File: src/rtl/spi_pkg.sv
// spi_pkg: shared widths, FSM states and default idle byte for the SPI send/receive pair.
package spi_pkg;
    localparam int SPI_BYTE_W = 8;
    localparam logic [SPI_BYTE_W-1:0] IDLE_BYTE_DEFAULT = 8'hFF;
    typedef enum logic [1:0] {IDLE, LOAD, SHIFT} state_e;
endpackage

File: src/rtl/spi_send_fifo.sv
// spi_send_fifo: synchronous FIFO with full/empty flags and occupancy count.
module spi_send_fifo #(
    parameter int W     = 9,
    parameter int DEPTH = 16
) (
    input  logic                       clk,
    input  logic                       rst_n,
    input  logic                       wr_en,
    input  logic [W-1:0]               wr_data,
    input  logic                       rd_en,
    output logic [W-1:0]               rd_data,
    output logic                       full,
    output logic                       empty,
    output logic [$clog2(DEPTH):0]     count
);
    localparam int AW = $clog2(DEPTH);
    logic [W-1:0] mem_q [DEPTH];
    logic [AW:0]  wr_ptr_q, rd_ptr_q;

    // Extra pointer bit tells a full FIFO apart from an empty one.
    assign full    = (wr_ptr_q[AW] != rd_ptr_q[AW]) && (wr_ptr_q[AW-1:0] == rd_ptr_q[AW-1:0]);
    assign empty   = wr_ptr_q == rd_ptr_q;
    assign count   = wr_ptr_q - rd_ptr_q;
    assign rd_data = mem_q[rd_ptr_q[AW-1:0]];

    always_ff @(posedge clk)
        if (wr_en && !full) mem_q[wr_ptr_q[AW-1:0]] <= wr_data;

    always_ff @(posedge clk or negedge rst_n)
        if (!rst_n) begin
            wr_ptr_q <= '0;
            rd_ptr_q <= '0;
        end else begin
            if (wr_en && !full) wr_ptr_q <= wr_ptr_q + 1'b1;
            if (rd_en && !empty) rd_ptr_q <= rd_ptr_q + 1'b1;
        end
endmodule

File: src/rtl/spi_send.sv
// spi_send: slave-side SPI mode-0 transmitter fed by an AXI-Stream byte FIFO.
module spi_send
    import spi_pkg::*;
#(
    parameter int                    FIFO_DEPTH = 16,
    parameter logic [SPI_BYTE_W-1:0] IDLE_BYTE  = IDLE_BYTE_DEFAULT
) (
    input  logic                  axi_aclk,
    input  logic                  axi_aresetn,
    input  logic [SPI_BYTE_W-1:0] s_axis_tdata,
    input  logic                  s_axis_tvalid,
    output logic                  s_axis_tready,
    input  logic                  s_axis_tlast,
    input  logic                  spi_clk,
    input  logic                  spi_cs,
    output logic                  spi_miso,
    output logic                  spi_miso_oe,
    output logic                  tx_underrun,
    output logic                  tx_abort,
    output logic                  tx_frame_done
);
    localparam int AW = $clog2(FIFO_DEPTH);

    logic [2:0]            cs_sync_q, clk_sync_q;
    logic                  cs_rise, cs_fall, sclk_rise, sclk_fall;
    state_e                state_q;
    logic [2:0]            bit_cnt_q;
    logic [SPI_BYTE_W-1:0] shift_q;
    logic                  last_q;
    logic                  wr, rd, full, empty;
    logic [SPI_BYTE_W:0]   rd_data;
    logic [AW:0]           count, count_d;

    assign cs_rise   = cs_sync_q[1] & ~cs_sync_q[2];
    assign cs_fall   = ~cs_sync_q[1] & cs_sync_q[2];
    assign sclk_rise = clk_sync_q[1] & ~clk_sync_q[2];
    assign sclk_fall = ~clk_sync_q[1] & clk_sync_q[2];

    assign wr      = s_axis_tvalid & s_axis_tready & ~full;
    assign rd      = (state_q == LOAD) & ~empty;
    assign count_d = count + (AW+1)'(wr) - (AW+1)'(rd);

    spi_send_fifo #(.W(SPI_BYTE_W + 1), .DEPTH(FIFO_DEPTH)) u_fifo (
        .clk     (axi_aclk),
        .rst_n   (axi_aresetn),
        .wr_en   (wr),
        .wr_data ({s_axis_tlast, s_axis_tdata}),
        .rd_en   (rd),
        .rd_data (rd_data),
        .full    (full),
        .empty   (empty),
        .count   (count)
    );

    always_ff @(posedge axi_aclk or negedge axi_aresetn)
        if (!axi_aresetn) begin
            cs_sync_q     <= '0;
            clk_sync_q    <= '0;
            s_axis_tready <= 1'b0;
        end else begin
            cs_sync_q     <= {cs_sync_q[1:0], spi_cs};
            clk_sync_q    <= {clk_sync_q[1:0], spi_clk};
            s_axis_tready <= count_d != (AW+1)'(FIFO_DEPTH);
        end

    always_ff @(posedge axi_aclk or negedge axi_aresetn)
        if (!axi_aresetn) begin
            state_q       <= IDLE;
            bit_cnt_q     <= '0;
            shift_q       <= '0;
            last_q        <= 1'b0;
            spi_miso      <= 1'b1;
            spi_miso_oe   <= 1'b0;
            tx_underrun   <= 1'b0;
            tx_abort      <= 1'b0;
            tx_frame_done <= 1'b0;
        end else begin
            tx_underrun   <= 1'b0;
            tx_abort      <= 1'b0;
            tx_frame_done <= 1'b0;
            if (cs_fall) begin
                state_q     <= IDLE;
                bit_cnt_q   <= '0;
                spi_miso    <= 1'b1;
                spi_miso_oe <= 1'b0;
                tx_abort    <= (state_q == SHIFT) && (bit_cnt_q != 3'd0);
            end else begin
                case (state_q)
                    IDLE: if (cs_rise) state_q <= LOAD;
                    LOAD: begin
                        shift_q     <= empty ? IDLE_BYTE : rd_data[SPI_BYTE_W-1:0];
                        spi_miso    <= empty ? IDLE_BYTE[SPI_BYTE_W-1] : rd_data[SPI_BYTE_W-1];
                        last_q      <= ~empty & rd_data[SPI_BYTE_W];
                        tx_underrun <= empty;
                        spi_miso_oe <= 1'b1;
                        bit_cnt_q   <= '0;
                        state_q     <= SHIFT;
                    end
                    SHIFT:
                        if (sclk_rise) begin
                            bit_cnt_q     <= bit_cnt_q + 3'd1;
                            tx_frame_done <= (bit_cnt_q == 3'd7) && last_q;
                        end else if (sclk_fall) begin
                            // bit_cnt back at 0 means all 8 bits were sampled: fetch the next byte.
                            if (bit_cnt_q == 3'd0) state_q <= LOAD;
                            else begin
                                shift_q  <= shift_q << 1;
                                spi_miso <= shift_q[SPI_BYTE_W-2];
                            end
                        end
                    default: state_q <= IDLE;
                endcase
            end
        end
endmodule

File: config.mk
export PLATFORM = ihp-sg13g2
export DESIGN_NAME = spi_send
export DESIGN_NICKNAME = d
export VERILOG_FILES = /design/src/rtl/spi_pkg.sv /design/src/rtl/spi_send_fifo.sv /design/src/rtl/spi_send.sv
export SDC_FILE = /design/constraint.sdc
export NUM_CORES = 1
export LEC_CHECK = 0
export BUFFER_PORTS_ARGS = -buffer_cell sg13g2_buf_2
export CORE_ASPECT_RATIO = 1.1
export CORE_MARGIN = 35
export CORE_UTILIZATION = 48
export DETAILED_ROUTE_END_ITERATION = 16
export PLACE_DENSITY_LB_ADDON = 0.08
export SETUP_SLACK_MARGIN = 0.2
export SLEW_MARGIN = 0
export SYNTH_ARGS = -nofsm -noshare
export SYNTH_HDL_FRONTEND = slang
export SYNTH_SLANG_ARGS = --single-unit
File: constraint.sdc
create_clock -name axi_aclk -period 1.7 [get_ports axi_aclk]
set_input_delay 0.51 -clock axi_aclk [delete_from_list [all_inputs] [get_ports axi_aclk]]
set_output_delay 0.51 -clock axi_aclk [all_outputs]
set_load 0.02 [all_outputs]
==> flow_metrics.tcl <==
set metrics [dict create \
    combPwrFrac_pct 31.5 \
    viasPerCell 5.881 \
    p_switching_mw 4.346 \
    placementRows 49 \
    rsz0062_at_grt "true" \
    clkTransAtPathRegs_ns 0.03 \
    cts.sinks 179 \
    finalSetupViolations 1 \
    min_period_ns 1.764 \
    hold_class "reg2reg" \
    post-route-period-util_pct 103.8 \
    antenna_found_initial 0 \
    cts-root-buf "buf_8" \
    n_antenna_cell 0 \
    nFillCells 1488 \
    syn_area_per_cell_um2 25.29 \
    leakage_nw 923.5 \
    area_delta_synth_final_pct 26.17 \
    num-nets-final 927 \
    dp_cells 817 \
    tap_cells 0 \
    critPathMaxFanout 2 \
    worstPathRequired_ns 1.93 \
    drive_gt1_share_pct 18.29 \
    grt_pass1_vias 5946 \
    syn_area_um2 15710 \
    clkPwrFrac_pct 21.9 \
    startpoint_type "register" \
    cts-buffers-inserted 49 \
    synthTopCellsByCount "dfrbpq_1, mux2_1, mux4_1" \
    yosys_most_used_dff "dfrbpq_1" \
    yosys.area.top_type "dfrbpq_1" \
    crit_type "reg2reg" \
    core_area_um2 31920 \
    clock.fmax_mhz 566.9 \
    routabilityCongestion 0.4784 \
    drt_pass1_iterations 4 \
    violations "max-fanout violations, negative setup slack" \
    ys_seq_area_share_pct 55.83 \
    wl_mm 28.00 \
    die-area_um2 62970 \
    maxSlewHeadroom_pct 87.90 \
    grt_pass1_wl_mm 42.03 \
    tightestPinTransition_ns 0.3033 \
    worstPathArrival_ns 2.00 \
    ys_top_cells_by_area "dfrbpq_1, mux2_1, mux4_1" \
    final-instance-count-excl-fill 924 \
    cts_buffer_depth 3 \
    die_w_um 242.5 \
    dp_hpwl_mm 20.33 \
    grt_usage_pct 5.765 \
    drc 0 \
    power_density_nw_per_um2 959.5 \
    ys_types 36 \
    grt_max_degree 17 \
    slew_violations 0 \
    cts_tree "built" \
    swShare_pct 22.86 \
    grt-ovfl-total 0 \
    final_antenna_net_count 0 \
    ir_worst_vdd_mv 26.58 \
    numPortBuffers 19 \
    die_y_um 259.7 \
    yosysWarnings 1 \
    io_pins 20 \
    timing.final.ws_setup_ns -0.06409 \
    p_seq_share_pct 46.6 \
    num_vias 5434 \
    synth_most_common_cell "dfrbpq_1" \
    internal_power_mw 14.67 \
    htree_levels 5 \
    synthCells 621 \
    skew_ns 0.004573 \
    status "finished, violations left" \
    drt_iter0_drc 196 \
    ys_seq_elements 179 \
    cap_violations 0 \
    start_util_pct 49.21 \
    post_drt_wl_per_cell_um 30.30 \
    drv_fanout 1 \
    synth_top_area_share_pct 55.83 \
    cts_hold_buf 0 \
    pre_cts_ws_ns -0.05668 \
    finalHoldViolations 0 \
    clock_latency_ns 0.37 \
    end_kind "register" \
]
==> cell type report <==
type,instances,area (um^2),area share (%)
Clock buffer,49,1504,7.591
Tie cell,144,1045,5.274
Clock inverter,13,70.76,0.3571
Timing Repair Buffer,161,2105,10.62
Multi-Input combinational cell,364,6227,31.43
Inverter,14,88.91,0.4487
Sequential cell,179,8774,44.28
==> power groups by stage <==
stage	sequential, mW	combinational, mW	clock [mW]
after CTS	8.88	5.34	4.20
after global placement	8.88	4.92	0
final	8.86	6.00	4.16
after floorplan	8.65	4.03	0
after detailed placement	8.94	5.02	0
after global routing	9.01	6.42	4.38
==> cell usage in the layout, fill, tap and decap left out, drive strengths merged, types with 9 or more instances in the layout <==
cell type  netlist  final
nand2           19     19
inv             14     27
o21ai           24     24
mux4            45     45
a21oi            9      9
xnor2           15     15
mux2           150    150
buf             63    210
tiehi            1    144
dfrbpq         179    179
nor2b           12     12
nor2            22     22
nor3            10     10
nand2b          12     12
==> per-stage QoR <==
stage	hold WS [ns]	util, %	TNS (ns)	total power [mW]	instance area (um^2)
after detailed placement	0.1863	53.78	-0.2764	13.96	17160
after floorplan	0.1836	-	0	12.68	16750
after global placement	0.1906	53.78	-0.2572	13.80	17160
final	0.1973	62.08	-0.06409	19.01	19820
after CTS	0.2000	59.55	0	18.42	19010
after global routing	0.1911	62.08	-0.1588	19.81	19820
==> sequential cells by signal, summed over array words and instances (netlist names) <==
signal and cells:
bit_cnt_q 3, clk_sync_q 3, s_axis_tready 1, shift_q 7, spi_miso 1, u_fifo.rd_ptr_q 5, last_q 1, tx_frame_done 1
u_fifo.mem_q 144, state_q 2, spi_miso_oe 1, tx_underrun 1, u_fifo.wr_ptr_q 5, cs_sync_q 3, tx_abort 1
==> layer usage <==
metal | global-route usage (%) | wire [um] | vias to the layer above
Metal2 | 13.57 | 14730 | 2465
Metal1 | - | - | 2876
Metal3 | 9.601 | 12520 | 93
Metal5 | 0 | 0 | -
Metal4 | 0.2626 | 747 | 0
==> kinds of logic after synthesis <==
logic type,after synthesis,synth area share [%]
XOR/XNOR,21,1.941
AO/OA/AOI/OAI,43,2.807
AND/OR/NAND/NOR,105,6.054
flip-flops,179,55.83
buffers and inverters,77,5.072
multiplexers,195,28.25
other,1,0.04621
==> critical path, stage by stage, from the launching register on <==
cell,delay (ns)
dfrbpq_2,0.19
xnor2_1,0.12
buf_2,0.11
buf_2,0.08
buf_1,0.06
buf_1,0.07
buf_1,0.06
buf_1,0.06
buf_1,0.06
buf_1,0.07
buf_1,0.07
buf_1,0.07
buf_1,0.07
buf_1,0.07
buf_1,0.07
a221oi_1,0.10
a21oi_1,0.16
nand4_1,0.13
==> worst paths after layout <==
| path | startpoint | endpoint | slack [ns] | cells after the start |
|---|---|---|---|---|
| min in group asynchronous | axi_aresetn | state_q[1] | 0.35 | 1 |
| setup reg to reg | u_fifo.rd_ptr_q[0] | s_axis_tready | -0.06 | 17 |
| hold reg to reg | clk_sync_q[0] | clk_sync_q[1] | 0.20 | 0 |
| hold / removal | clk_sync_q[0] | clk_sync_q[1] | 0.20 | 0 |
| setup / recovery | u_fifo.rd_ptr_q[0] | s_axis_tready | -0.06 | 17 |
| max in group asynchronous | axi_aresetn | u_fifo.rd_ptr_q[4] | 0.99 | 2 |
==> what timing repair did <==
action	4_1_cts	5_1_grt
hold endpoints to repair	0	0
pin swaps	12	14
setup buffers	26	19
endpoints found under the setup margin	145	93
resized for setup	13	82
No activity file was read; power rests on OpenSTA's default activity.
